$ cat src/rtl/clock_pkg.sv
// ============================================================================
// Module      : clock_pkg
// Description : Shared definitions for the clock family (time counter, alarm,
//               set and display blocks): BCD digit limits, the packed HH:MM
//               time type, and helpers to validate and advance a BCD time.
// Revision    : 1.0 - initial release
// ============================================================================
`default_nettype none

package clock_pkg;

    localparam int         BCD_W               = 4;
    localparam logic [3:0] MAX_DIGIT           = 4'd9;
    localparam logic [3:0] MAX_HOUR_TENS       = 4'd2;
    localparam logic [3:0] MAX_HOUR_UNITS_AT_2 = 4'd3;
    localparam logic [3:0] MAX_MIN_TENS        = 4'd5;
    localparam logic [5:0] SECS_PER_MIN        = 6'd60;

    // HH:MM in BCD, most significant digit first (matches the 16-bit bus).
    typedef struct packed {
        logic [BCD_W-1:0] hour_tens;
        logic [BCD_W-1:0] hour_units;
        logic [BCD_W-1:0] min_tens;
        logic [BCD_W-1:0] min_units;
    } hhmm_t;

    // True when every digit is decimal and the time lies in 00:00..23:59.
    function automatic logic time_valid(input hhmm_t t);
        logic ok;
        ok = (t.hour_tens  <= MAX_HOUR_TENS) &&
             (t.hour_units <= MAX_DIGIT)     &&
             (t.min_tens   <= MAX_MIN_TENS)  &&
             (t.min_units  <= MAX_DIGIT);
        if (t.hour_tens == MAX_HOUR_TENS && t.hour_units > MAX_HOUR_UNITS_AT_2) begin
            ok = 1'b0;
        end
        return ok;
    endfunction

    // Advance a valid BCD time by one minute, wrapping 23:59 -> 00:00.
    function automatic hhmm_t time_inc(input hhmm_t t);
        hhmm_t r;
        r = t;
        if (t.min_units != MAX_DIGIT) begin
            r.min_units = t.min_units + 4'd1;
        end else begin
            r.min_units = 4'd0;
            if (t.min_tens != MAX_MIN_TENS) begin
                r.min_tens = t.min_tens + 4'd1;
            end else begin
                r.min_tens = 4'd0;
                if (t.hour_tens == MAX_HOUR_TENS && t.hour_units == MAX_HOUR_UNITS_AT_2) begin
                    r.hour_tens  = 4'd0;
                    r.hour_units = 4'd0;
                end else if (t.hour_units == MAX_DIGIT) begin
                    r.hour_units = 4'd0;
                    r.hour_tens  = t.hour_tens + 4'd1;
                end else begin
                    r.hour_units = t.hour_units + 4'd1;
                end
            end
        end
        return r;
    endfunction

endpackage

`default_nettype wire

$ cat src/rtl/tick_gen.sv
// ============================================================================
// Module      : tick_gen
// Description : Prescaler. Counts 0..CLK_DIV-1 while en is high and asserts
//               tick (combinationally) during the cycle the count sits at
//               CLK_DIV-1; the count wraps to 0 on that same edge. clr has
//               priority over en and returns the count to 0.
// Ports       : clk     - rising-edge clock
//               reset_n - asynchronous active-low reset
//               en      - count enable
//               clr     - synchronous clear
//               tick    - one-cycle tick, high only while en is high
// Revision    : 1.0 - initial release
// ============================================================================
`default_nettype none

module tick_gen #(
    parameter int CLK_DIV = 256
) (
    input  logic clk,
    input  logic reset_n,
    input  logic en,
    input  logic clr,
    output logic tick
);

    localparam int              CNT_W  = (CLK_DIV > 2) ? $clog2(CLK_DIV) : 1;
    localparam logic [CNT_W-1:0] c_last = CNT_W'(CLK_DIV - 1);

    logic [CNT_W-1:0] r_count;
    logic             w_at_last;

    assign w_at_last = (r_count == c_last);
    assign tick      = en && w_at_last;

    always_ff @(posedge clk or negedge reset_n) begin
        if (!reset_n) begin
            r_count <= '0;
        end else if (clr) begin
            r_count <= '0;
        end else if (en) begin
            r_count <= w_at_last ? '0 : r_count + CNT_W'(1);
        end
    end

endmodule

`default_nettype wire

$ cat src/rtl/time_counter.sv
// ============================================================================
// Module      : time_counter
// Description : BCD HH:MM time-of-day counter. A prescaler (tick_gen) turns
//               CLK_DIV clocks into one second tick; sixty seconds advance the
//               time by one minute. Loads of set_data are validated; a valid
//               load always wins over a coincident minute advance, an invalid
//               one is ignored and flagged on load_err one cycle later.
// Ports       : clk         - rising-edge clock
//               reset_n     - asynchronous active-low reset
//               run         - 1 = timekeeping advances, 0 = frozen
//               load_time   - load request for set_data
//               set_data    - BCD HH:MM to load
//               time_data   - registered BCD HH:MM time
//               minute_tick - one-cycle pulse after each minute advance
//               load_err    - one-cycle pulse after a rejected load
// Config      : TIME_COUNTER_FAST_EN - when defined, every second tick
//               advances one minute directly (no seconds counter).
// Revision    : 1.0 - initial release
// ============================================================================
`default_nettype none

module time_counter
    import clock_pkg::*;
#(
    parameter int CLK_DIV = 256
) (
    input  logic        clk,
    input  logic        reset_n,
    input  logic        run,
    input  logic        load_time,
    input  logic [15:0] set_data,
    output logic [15:0] time_data,
    output logic        minute_tick,
    output logic        load_err
);

    hhmm_t r_time;
    logic  r_minute_tick;
    logic  r_load_err;

    logic  w_set_valid;
    logic  w_load_ok;
    logic  w_load_bad;
    logic  w_sec_tick;
    logic  w_advance;

    assign w_set_valid = time_valid(hhmm_t'(set_data));
    assign w_load_ok   = load_time && w_set_valid;
    assign w_load_bad  = load_time && !w_set_valid;

    // A valid load restarts the second from its beginning.
    tick_gen #(
        .CLK_DIV (CLK_DIV)
    ) u_tick_gen (
        .clk     (clk),
        .reset_n (reset_n),
        .en      (run),
        .clr     (w_load_ok),
        .tick    (w_sec_tick)
    );

`ifdef TIME_COUNTER_FAST_EN
    assign w_advance = w_sec_tick;
`else
    logic [5:0] r_seconds;
    logic       w_sec_wrap;

    assign w_sec_wrap = (r_seconds == SECS_PER_MIN - 6'd1);
    assign w_advance  = w_sec_tick && w_sec_wrap;

    always_ff @(posedge clk or negedge reset_n) begin
        if (!reset_n) begin
            r_seconds <= 6'd0;
        end else if (w_load_ok) begin
            r_seconds <= 6'd0;
        end else if (w_sec_tick) begin
            r_seconds <= w_sec_wrap ? 6'd0 : r_seconds + 6'd1;
        end
    end
`endif

    // Load has priority: a coincident minute advance is dropped entirely,
    // including its minute_tick.
    always_ff @(posedge clk or negedge reset_n) begin
        if (!reset_n) begin
            r_time        <= '0;
            r_minute_tick <= 1'b0;
            r_load_err    <= 1'b0;
        end else begin
            r_minute_tick <= w_advance && !w_load_ok;
            r_load_err    <= w_load_bad;
            if (w_load_ok) begin
                r_time <= hhmm_t'(set_data);
            end else if (w_advance) begin
                r_time <= time_inc(r_time);
            end
        end
    end

    assign time_data   = r_time;
    assign minute_tick = r_minute_tick;
    assign load_err    = r_load_err;

endmodule

`default_nettype wire

$ cat config.mk
export PLATFORM = asap7
export DESIGN_NAME = time_counter
export DESIGN_NICKNAME = d
export VERILOG_FILES = /design/src/rtl/clock_pkg.sv /design/src/rtl/tick_gen.sv /design/src/rtl/time_counter.sv
export SDC_FILE = /design/constraint.sdc
export NUM_CORES = 1
export LEC_CHECK = 0
export BUFFER_PORTS_ARGS = -buffer_cell BUFx2_ASAP7_75t_R
export CAP_MARGIN = 10
export CORE_ASPECT_RATIO = 1.75
export CORE_UTILIZATION = 40
export CORNER = WC
export CTS_CLUSTER_DIAMETER = 30
export CTS_CLUSTER_SIZE = 12
export DETAILED_ROUTE_END_ITERATION = 10
export PLACE_DENSITY = 0.59
export REMOVE_ABC_BUFFERS = 1
export SLEW_MARGIN = 20
export SYNTH_ARGS = -nofsm -noshare
export SYNTH_HDL_FRONTEND = slang
export SYNTH_SLANG_ARGS = --single-unit
$ cat constraint.sdc
# times in ps, capacitances in fF
create_clock -name clk -period 715 [get_ports clk]
set_clock_uncertainty 20 [all_clocks]
set_input_delay 71.5 -clock clk [delete_from_list [all_inputs] [get_ports clk]]
set_output_delay 71.5 -clock clk [all_outputs]
set_load 0.5 [all_outputs]
==> summary by stage, run 1 <==
Status
The flow ran to the end, and the final reports show no timing, DRC or antenna violations.

Final layout
The area growth from synthesis to layout is 23.4%. The multi-input combinational cells in the finished layout cover a total of 14.6 um2. The number of fill cells in the layout is 401. The fraction of layout cells with a size suffix above 1 is a little over a third.

The number of diodes is 0. At the end of the flow, the number of nets in the layout was between 200 and 300. The area occupied by registers is 12.1 um2.

The cell area after layout is ~35 um2.

Drt
The average detailed-routed wire length per instance is 1.57 um. The final wirelength is 560 um. Summing over every cut layer, the via total after detailed routing is 2,054.

For this run, design rule violations remaining after detail routing come to 0. The via count normalized by instance count is just under 6. The number of DRC markers in iteration 0 is 32. The count of antenna-violating nets left after detailed routing is 0. The detailed-router iteration count before antenna repair is 2.

Power and ir drop
IR analysis of the VDD net gives a maximum drop of around 1000 uV. Dividing total power by cell area gives a power density of roughly 4400 nW/um2. The reported leakage power is approximately 320 nW.

Clock network
The H-tree generated during clock tree synthesis spans 2 levels. The maximum number of buffers from clock root to sink is 2. The clock-pin slew on the worst setup and hold paths is between 30 and 40 ps.

TritonCTS built the clock tree. For the worst-skew pair, the clock arrives at the later sink with an insertion delay of ~80 ps. The root buffer selected by CTS is BUFx4_ASAP7_75t_R. The TritonCTS buffer count is 5. The post-cts gate resize count is 0. The clock net in this run drives a total of 32 sinks.

Global routing
The via count of the first global-routing pass is ~2k. The global route total overflow is 0. The pin count of the biggest net entering global routing is 33. Global routing used ~6.6% of the available tracks across all layers. The first-pass GRT wire length is around 910 um.

Placed design
The placed wire-length estimate after detailed placement is between 400 and 500 um. Summing all placed instances gives a cell area of 34.4 um2. Routability-driven placement finished with a final weighted congestion of 0.512. The worst setup slack before clock tree synthesis is about 130 ps. Port buffering added 37 buffers.

Critical path
The number of buffers and inverters on the critical path is 0. The element type at the critical path start is a register. The critical path's slowest cell is OR3x1_ASAP7_75t_R.

Among cell families on the critical path, the largest total delay comes from simple AND/OR/NAND/NOR gates. Data on the critical path arrives at its endpoint at approximately 610 ps. STA classifies the critical path endpoint as a register. The highest fanout seen on the critical path is 17. The critical path is of the register to register type. The largest single stage delay on the critical path is 122 ps. For the worst setup path, the data required time is 748 ps.

The signal on the critical path passes through OR2x2 > OR5x2 > OR3x1 > OR5x1 > XNOR2x1 > AND2x4.

STA
The relative slew slack is 31.8%. The final setup slack of the worst path is ~130 ps. Setup total negative slack on the finished layout was measured at 0 ps. The max-slew violation count is 0. The worst hold slack is about 5.2 ps. The timing-limited maximum frequency is 1720 MHz.

The clock period minus final worst setup slack is a little under 600 ps. The total count of hold-check failures in the final report is 0. The worst path uses about four fifths of the clock period. The number of setup violations in the final report is 0. Setup repair after global routing left no endpoint under its margin. At the pin with the least slew margin, the transition time is 218 ps.

Synthesis
Counting flops and latches in the post-synthesis netlist gives 32. The cell count after synthesis came out at about 200. The distinct cell type count after synthesis is 35. In the synthesized netlist the dominant register cell turns out to be DFFASRHQNx1_ASAP7_75t_R. Sequential cells were found to cover between 40% and 50% of the synthesized design area. For this run, the number of Yosys warnings is 1. Counting flops with an async set or reset pin after synthesis yields a share of 100%. The mean cell area of the mapped netlist is 0.141 um2. The netlist area before placement is between 20 and 30 um2.

Floorplanning
The overall die height is roughly 13 um. After floorplanning, the core was divided into 41 placement rows. The floorplan step defined a die boundary enclosing 111 um2. The core region is ~70 um2. The floorplan die width is between 8 and 9 um. The initial core utilization is approximately two fifths. The number of I/O pins is 38.

Flow run
Max-cap violations in this run came to 0.

Worst hold path
The min-delay analysis places its worst path in the category input pin to register.
## synthesized netlist by cell type (3+ instances only)
master                   count  area share (%)
DFFASRHQNx1_ASAP7_75t_R     32              42
INVx1_ASAP7_75t_R           24             3.7
AO21x1_ASAP7_75t_R          16             4.9
AND3x1_ASAP7_75t_R          13             4.0
OA21x2_ASAP7_75t_R          13             4.6
OR3x1_ASAP7_75t_R           13             4.0
AND2x2_ASAP7_75t_R          10             3.1
NAND2x1_ASAP7_75t_R          9             2.8
OAI21x1_ASAP7_75t_R          8             3.3
OR2x2_ASAP7_75t_R            6             1.8
NOR2x1_ASAP7_75t_R           5             1.5
AOI21x1_ASAP7_75t_R          4             1.6
OR4x1_ASAP7_75t_R            4             1.4
XNOR2x2_ASAP7_75t_R          4             2.2
XOR2x2_ASAP7_75t_R           4             2.2
AND4x1_ASAP7_75t_R           3             1.1
BUFx6f_ASAP7_75t_R           3             1.5
OA211x2_ASAP7_75t_R          3             1.2
XNOR2x1_ASAP7_75t_R          3             1.8
## layout by cell type, fill, tap and decap left out, drive strengths merged
| master | synthesis | layout |
|---|---|---|
| AND2 | 11 | 11 |
| AND3 | 13 | 13 |
| AND4 | 5 | 5 |
| AO21 | 18 | 18 |
| AO22 | 2 | 2 |
| AO32 | 2 | 2 |
| AOI21 | 4 | 4 |
| AOI211 | 1 | 1 |
| BUF | 7 | 46 |
| DFFASRHQN | 32 | 32 |
| INV | 24 | 25 |
| NAND2 | 9 | 9 |
| NOR2 | 5 | 5 |
| OA21 | 13 | 13 |
| OA211 | 3 | 3 |
| OA22 | 1 | 1 |
| OA31 | 1 | 1 |
| OAI21 | 8 | 8 |
| OAI22 | 1 | 1 |
| OR2 | 8 | 8 |
| OR3 | 13 | 13 |
| OR4 | 6 | 6 |
| OR5 | 4 | 4 |
| TIEHI | 1 | 32 |
| XNOR2 | 7 | 7 |
| XOR2 | 4 | 4 |
## state kept, by name, indices dropped and copies added, names as in the netlist
| signal | cells |
|---|---|
| r_seconds | 6 |
| u_tick_gen.r_count | 8 |
| minute_tick | 1 |
| time_data | 16 |
| load_err | 1 |
## per-stage QoR
| step | utilization (%) | instances | power (mW) |
|---|---|---|---|
| 2_1_floorplan | - | 227 | 0.112 |
| 3_3_place_gp | 49.1 | 347 | 0.125 |
| 3_5_place_dp | 49.1 | 347 | 0.125 |
| 4_1_cts | 50.5 | 356 | 0.156 |
| 5_1_grt | 50.5 | 356 | 0.161 |
| 6_report | 50.5 | 356 | 0.155 |
## layout make-up
type / count / share of cell area (%)
inverter: 24 / 2.97
clock inverter: 1 / 0.207
tie: 32 / 3.97
timing repair buffer: 39 / 8.05
sequential: 32 / 34.4
clock buffer: 7 / 2.23
tap: 82 / 6.77
multi-input combinational: 139 / 41.4
## cell families (layout without fill, tap and decap cells)
| group | count (synthesis) | in the layout | synth area share [%] |
|---|---|---|---|
| XOR/XNOR | 11 | 11 | 6.32 |
| buffers and inverters | 31 | 71 | 6.32 |
| flip-flops | 32 | 32 | 42.4 |
| AO/OA/AOI/OAI | 54 | 54 | 20.5 |
| other | 1 | 32 | 0.153 |
| AND/OR/NAND/NOR | 74 | 74 | 24.3 |
## worst register-to-register path, stage by stage (launching register included)
cell and delay (ps):
DFFASRHQNx1_ASAP7_75t_R 109, OR2x2_ASAP7_75t_R 46, OR5x2_ASAP7_75t_R 104, OR3x1_ASAP7_75t_R 122, OR5x1_ASAP7_75t_R 99, XNOR2x1_ASAP7_75t_R 25, AND2x4_ASAP7_75t_R 31
## final timing paths
check                           depth (start not counted)  slack, ps                   from               endpoint
worst max-delay path                                    6        133  u_tick_gen.r_count[3]          time_data[14]
worst min-delay path                                    2          5            set_data[3]           time_data[3]
worst max register to register                          6        133  u_tick_gen.r_count[3]          time_data[14]
worst min register to register                          2         84  u_tick_gen.r_count[2]  u_tick_gen.r_count[2]
max in group asynchronous                               1        618                reset_n  u_tick_gen.r_count[0]
min in group asynchronous                               1         10                reset_n          time_data[11]
## layer usage
metal | share of wire, % | track usage, % | wire [um]
M2 | 35 | 12.2 | 195
M3 | 54 | 14.6 | 304
M4 | 7.5 | 2.88 | 42
M5 | 3.2 | 2.54 | 18
M6 | 0 | 0 | 0
M7 | 0 | 0 | 0
## timing repair
item | in CTS | in global routing
hold buffers | 1 | 0
setup buffers | 0 | 0
endpoints found under the hold margin | 1 | 0
## where the power goes
group | internal [mW] | leakage [nW] | switching, mW
clock | 0.0159 | 14.5 | 0.0147
combinational | 0.0340 | 234 | 0.0220
sequential | 0.0537 | 74.1 | 0.0142
total | 0.104 | 323 | 0.0510
Power figures use the tool's default switching activity.
==> run 2: changes to the inputs <==
==> constraint.sdc (replaced) <==
# times in ps, capacitances in fF
create_clock -name clk -period 580 [get_ports clk]
set_clock_uncertainty 20 [all_clocks]
set_input_delay 58 -clock clk [delete_from_list [all_inputs] [get_ports clk]]
set_output_delay 58 -clock clk [all_outputs]
set_load 0.5 [all_outputs]
==> summary by stage, run 2 (synthesis results as in run 1) <==
Global routing
The first-pass GRT wire length is 945 um. The total track usage is under 10%. Entering global routing, the biggest net connects 33 pins. The via count of the first global-routing pass is 2,075. The global route total overflow is 0.

STA
The max-slew violation count is 0. Subtracting the final worst setup slack from the clock period gives approximately 540 ps. Setup repair after global routing left no endpoint under its margin.

For the pin with the worst max-slew slack, the measured transition is about 220 ps. Summed over all failing endpoints, the final setup total negative slack is 0 ps. The total count of hold-check failures in the final report is 0. The relative slew slack is 31.1%.

The number of setup violations in the final report is 0. For this run, the top clock speed supported by timing is 1850 MHz. The final critical path takes up between 90 and 100% of the cycle.

Drt
The total vias in the final route is approximately 2k. The final wirelength is roughly 560 um. The average detailed-routed wire length per instance is ~1.5 um. The first routing iteration left 16 violations.

After detailed routing, the number of vias per cell comes to ~5.6. The count of antenna-violating nets left after detailed routing is 0. The detailed-router iteration count before antenna repair is 2. The number of remaining DRC errors is 0.

Worst hold path
The path category of the worst min-delay check is input pin to register.

Final layout
For this run, the post-layout net count is slightly above 300. The number of flip-flops under the largest register name is 16. At the end of the flow the core is filled with cells to roughly half.

The number of diodes is 0. Of the cells placed in the final design, the portion with a size suffix greater than 1 is around two fifths. The most common library cell in the layout ignoring fill and taps is BUFx2_ASAP7_75t_R. Relative to the synthesized area, the layout overhead comes to 26.2%. The library cells used most frequently in the layout, excluding fill and tap cells, are 46 x BUFx2_ASAP7_75t_R, 32 x DFFASRHQNx1_ASAP7_75t_R, 32 x TIEHIx1_ASAP7_75t_R.

Clock network
After clock tree synthesis, the clock-pin slew on the worst setup and hold paths is 31 ps. The TritonCTS buffer count is 5. The cell sitting at the root of the clock tree is a BUFx4_ASAP7_75t_R. TritonCTS built the clock tree. The clock sink count is 32.

The maximum number of buffers from clock root to sink is 2. The clock reaches the later pin of the worst-skew pair after 78 ps. The maximum level of the CTS H-tree is 2.

The count of buffers added by post-CTS timing repair for setup is 0.

Power and ir drop
The analysis attributes to cell leakage a power of 340 nW. For this design the ratio of total power to cell area is approximately 5300 nW/um2. The maximum VDD drop is between 1000 and 1500 uV.

Floorplanning
The number of standard-cell rows in the floorplan is slightly above 40. The initial core utilization is between 40% and 50%. The number of I/O pins is 38.

The placeable core area is about 70 um2. The overall die height is between 10 and 15 um. The floorplan die width is around 8.4 um. The die area is about 110 um2.

Placed design
The number of buffer cells added on primary ports is 37. Routability-driven placement finished with a final weighted congestion of about 0.52. The placed wire-length estimate after detailed placement is between 400 and 500 um.

Critical path
STA classifies the critical path startpoint as a register. The critical path class is register to register. The arrival time at the worst endpoint is 571 ps. STA classifies the critical path endpoint as a register. At the worst endpoint, the required time is 610 ps.

In this run the worst path has a maximum fanout of 17.

Flow run
The number of maximum-capacitance violations is 0.

Status
The flow ran to the end, and the final reports show no timing, DRC or antenna violations.
==> run 2: power by group <==
group          switching (mW)  internal [mW]
clock                  0.0176         0.0196
sequential             0.0163         0.0662
combinational          0.0283         0.0432
total                  0.0622          0.129
==> run 2: worst paths after layout <==
check                                              to  slack, ps  cells past startpoint                   from
worst max-delay path                    time_data[14]         39                      7  u_tick_gen.r_count[3]
worst min-delay path                     time_data[2]          7                      3            set_data[2]
worst max register to register          time_data[14]         39                      7  u_tick_gen.r_count[3]
worst min register to register  u_tick_gen.r_count[5]         81                      2  u_tick_gen.r_count[5]
max in group asynchronous                r_seconds[1]        471                      2                reset_n
min in group asynchronous               time_data[15]         20                      2                reset_n
==> run 2: metal layers <==
layer | vias up | share of wire [%] | wire length [um] | global-route usage [%]
M3 | 80 | 54 | 303 | 14.6
M7 | - | 0 | 0 | 0
M6 | 0 | 0 | 0 | 0
M2 | 1127 | 36 | 200 | 13.2
M1 | 824 | - | - | -
M4 | 19 | 6.6 | 37 | 2.46
M5 | 0 | 3.4 | 19 | 2.65
==> run 2: area by class of cell <==
cell class	count	area, um2
clock buffers	7	0.787
fillers	398	33.8
well taps	82	2.39
clock inverters	1	0.0729
flip-flops and latches	32	12.1
tie cells	32	1.40
multi-input cells	139	14.6
repair buffers	48	3.66
inverters	24	1.05
==> run 2: through the flow <==
stage                     power, mW  hold WS [ps]  instances  cell area [um2]  setup WS, ps
after floorplan               0.138          9.75        227             29.2          29.2
after global placement        0.155          75.9        352             34.9          47.1
after detailed placement      0.155          76.6        352             34.9          44.5
after CTS                     0.193          4.62        365             36.1          39.6
after global routing          0.200          3.06        365             36.1          26.7
final                         0.192          7.38        365             36.1          39.5
==> run 2: critical path: stages, from the launching register on <==
cell,delay [ps]
DFFASRHQNx1_ASAP7_75t_R,109
OR2x2_ASAP7_75t_R,46
OR5x2_ASAP7_75t_R,103
OR3x1_ASAP7_75t_R,55
BUFx6f_ASAP7_75t_R,41
OR5x1_ASAP7_75t_R,80
XNOR2x1_ASAP7_75t_R,24
AND2x4_ASAP7_75t_R,31
==> run 2: repair_timing <==
action / CTS / global route
gates resized for setup: 0 / 0
hold buffers: 5 / 0
hold endpoints to repair: 6 / 0
==> run 3: changes to the inputs <==
--- a/config.mk
+++ b/config.mk
@@ -13,9 +13,10 @@
 export CTS_CLUSTER_DIAMETER = 30
 export CTS_CLUSTER_SIZE = 12
 export DETAILED_ROUTE_END_ITERATION = 10
-export PLACE_DENSITY = 0.59
+export PLACE_DENSITY = 0.58
 export REMOVE_ABC_BUFFERS = 1
-export SLEW_MARGIN = 20
 export SYNTH_ARGS = -nofsm -noshare
 export SYNTH_HDL_FRONTEND = slang
+export SYNTH_HIERARCHICAL = 1
+export SYNTH_MINIMUM_KEEP_SIZE = 0
 export SYNTH_SLANG_ARGS = --single-unit
==> summary by stage, run 3 <==
Placed design
The placed cell count is ~380. The post-place instance area is ~37 um2. The worst setup slack before clock tree synthesis is around 61 ps.

The number of buffer cells added on primary ports is 37. Detailed placement ended at an HPWL of 523 um. The global placement routability congestion is between 0.5 and 0.6.

Clock network
The H-tree generated during clock tree synthesis spans 2 levels. No sink is reached through more buffers than the 2 on the longest clock path. Counting every sink on the clock net gives 32.

The later pin in the worst-skew pair is clocked with a latency of just over 80 ps. The clock tree from TritonCTS is done. The tree is rooted in a BUFx4_ASAP7_75t_R. The clock-pin slew on the worst setup and hold paths is ~34 ps. Counting the buffers created by CTS gives 5.

The post-cts gate resize count is 0.

STA
The clock period minus final worst setup slack is about 520 ps. The timing-limited maximum frequency is around 1900 MHz. The max-slew violation count came to 0. The total count of hold-check failures in the final report is 0.

The relative slew slack is a little over 30%. The number of setup violations in the final report is 0. Setup total negative slack on the finished layout was measured at 0 ps. Setup repair after global routing left no endpoint under its margin.

The worst hold slack is around 7.6 ps. For the pin with the worst max-slew slack, the measured transition is around 220 ps. The final clock period utilization by the worst path is about 90%. The final setup slack of the worst path is about 55 ps.

Synthesis
The number of warning messages in the yosys log is 33. The distinct cell type count after synthesis is 40. The share of the synthesized area in the top cell type is 39.3%.

Ranked by total cell area, the synthesized netlist is headed by DFFASRHQNx1_ASAP7_75t_R 39%, INVx1_ASAP7_75t_R 5.4%, AO21x1_ASAP7_75t_R 4.8%. The share of synthesized registers carrying an async set or reset is 100%. For this run, the register share of the synthesized area comes to between 30% and 40%.

The most used standard cell by instance count after synthesis is INVx1_ASAP7_75t_R. The cell type with the largest total area after synthesis is DFFASRHQNx1_ASAP7_75t_R. After synthesis the netlist holds a flip-flop and latch count of 32. The leading register cell type out of synthesis is DFFASRHQNx1_ASAP7_75t_R. A synthesized cell averages approximately 0.13 um2. Synthesis handed over a netlist of approximately 230 instances.

The commonest cells after synthesis are 38 x INVx1_ASAP7_75t_R, 32 x DFFASRHQNx1_ASAP7_75t_R, 17 x AO21x1_ASAP7_75t_R. The netlist area before placement is just over 30 um2.

Critical path
The capture instance of the worst register-to-register path is time_data[11]. STA puts the critical path data required time at roughly 610 ps. The reg-to-reg startpoint is u_tick_gen/r_count[1]. The arrival time at the worst endpoint is around 560 ps. The worst setup path is launched from a register. The critical path endpoint category is a register. The number of cells traversed by the worst register-to-register path is 8.

The critical path class is register to register. The setup slack of the most critical reg-to-reg path is about 55 ps. The highest fanout seen on the critical path is 9.

Drt
The detailed-router iteration count before antenna repair is 4. The final wirelength is 669 um. The number of remaining DRC errors is 0. The routed length on M3 is ~370 um.

Summed over all nets, wire length on M4 after detailed routing comes to around 42 um. After detailed routing, the number of vias per cell comes to 6.04. The detailed router finished its first iteration with 26 violations. After detailed routing, the wire length on M2 is 222 um.

The count of nets left with antenna violations once routing finished came out at 0. Detailed routing inserted a total of roughly 2.4k vias. The average detailed-routed wire length per instance is around 1.7 um.

Global routing
Entering global routing, the biggest net connects 33 pins. The via count of the first global-routing pass is approximately 2.3k. After global routing the overflow that remains totals 0. The first global-routing pass estimated about 1100 um of wire. Across every metal layer, demand over resource in global routing totals about 7.4%.

Final layout
The number of flip-flops under the largest register name is 16. The most common library cell in the layout ignoring fill and taps is BUFx2_ASAP7_75t_R. The number of diodes is 0. Leaving out fill and tap cells, the most frequent cells in the layout are 53 x BUFx2_ASAP7_75t_R, 38 x INVx1_ASAP7_75t_R, 32 x DFFASRHQNx1_ASAP7_75t_R, 32 x TIEHIx1_ASAP7_75t_R, 17 x AO21x1_ASAP7_75t_R. The final cell utilization of the core is between 50% and 60%. The fraction of layout cells with a size suffix above 1 is 37.1%.

The signed area change from the synthesized netlist to the final layout is 26.2%. The post-layout net count is 334. The number of non-filler instances in the completed layout is approximately 400. The cell area after layout is approximately 39 um2.

Power and ir drop
The total power draw is about 0.21 mW. The analysis attributes to cell leakage a power of approximately 380 nW. The maximum VDD drop is 1680 uV. The power per cell area is roughly 5300 nW/um2.

Floorplanning
The initialized floorplan defines 42 standard-cell rows. The die area is around 120 um2. The die is 8.64 um wide. The initial core utilization is approximately two fifths. The die is 13.6 um tall. The number of I/O pins is 38.

The core region is between 70 and 80 um2.

Flow run
Across the run, the number of max-cap violations was 0.

Worst hold path
The terminating pin of the worst hold path is time_data[4]. The instance count along the most critical hold path is 3. The origin of the worst min-delay path is set_data[4]. The path category of the worst min-delay check is input pin to register.

Status
The run finished with clean final reports.
## run 3: changes by cell type in the layout (fill, tap and decap cells not counted), sizes merged, moves of 2 or more
| cell | previous run | this run |
|---|---|---|
| OA21 | 13 | 10 |
| XOR2 | 4 | 2 |
| AND5 | 0 | 4 |
| INV | 25 | 40 |
| NOR3 | 0 | 5 |
| AO21 | 18 | 21 |
| OAI21 | 8 | 2 |
| BUF | 55 | 62 |
| NOR2 | 5 | 10 |
| AOI22 | 0 | 2 |
| AOI21 | 4 | 6 |
| NAND2 | 9 | 5 |
## run 3: worst max path at each step
| stage | end | from | cells past startpoint | slack (ps) |
|---|---|---|---|---|
| after CTS | time_data[11] | u_tick_gen/r_count[1] | 8 | 56 |
| after floorplan | time_data[5] | u_tick_gen/r_count[4] | 8 | 46 |
| after global placement | time_data[5] | u_tick_gen/r_count[1] | 8 | 66 |
| after global routing | time_data[11] | u_tick_gen/r_count[1] | 8 | 39 |
| final | time_data[11] | u_tick_gen/r_count[1] | 8 | 55 |
| after detailed placement | time_data[5] | u_tick_gen/r_count[1] | 8 | 61 |
## run 3: worst max-delay path, cell delays in order, from the launching register on
cell and delay (ps):
DFFASRHQNx1_ASAP7_75t_R 120, OR4x1_ASAP7_75t_R 74, NOR3x1_ASAP7_75t_R 30, NAND2x1_ASAP7_75t_R 29, NOR2x2_ASAP7_75t_R 40, AND3x4_ASAP7_75t_R 62
AND5x2_ASAP7_75t_R 63, AO21x2_ASAP7_75t_R 27, OR2x6_ASAP7_75t_R 28
## run 3: where the power goes
part | internal [mW] | switching, mW | total (mW)
logic | 0.0418 | 0.0351 | 0.0772
registers | 0.0663 | 0.0169 | 0.0832
clock network | 0.0279 | 0.0180 | 0.0459
total | 0.136 | 0.0700 | 0.206
## run 3: metal layers
layer / track usage, % / part of all wire (%)
M5: 3.39 / 4.3
M6: 0 / 0
M4: 2.24 / 6.3
M2: 12.9 / 33
M3: 17.1 / 56
M7: 0 / 0
## run 3: cells by family (layout without fill, tap and decap cells)
logic type	Yosys count	count (layout)	synth area share, %
AOI/OAI and AO/OA	51	51	17.9
xor gates and xnor gates	9	9	4.68
buffers and inverters	46	102	8.13
DFF	32	32	39.3
other	2	32	0.284
and+or+nand+nor	89	89	29.7
## run 3: cell type report
type                    count  area [um2]
fillers                   448        35.8
multi-input cells         149        16.1
flip-flops and latches     32        12.1
repair buffers             54        3.95
well taps                  84        2.45
inverters                  40        1.78
tie cells                  32        1.40
clock buffers               8        1.09
## run 3: repair_timing
| action | 4_1_cts | 5_1_grt |
|---|---|---|
| setup buffers | 0 | 0 |
| setup endpoints to repair | 0 | 0 |
| hold buffers | 9 | 0 |
| hold endpoints to repair | 12 | 0 |
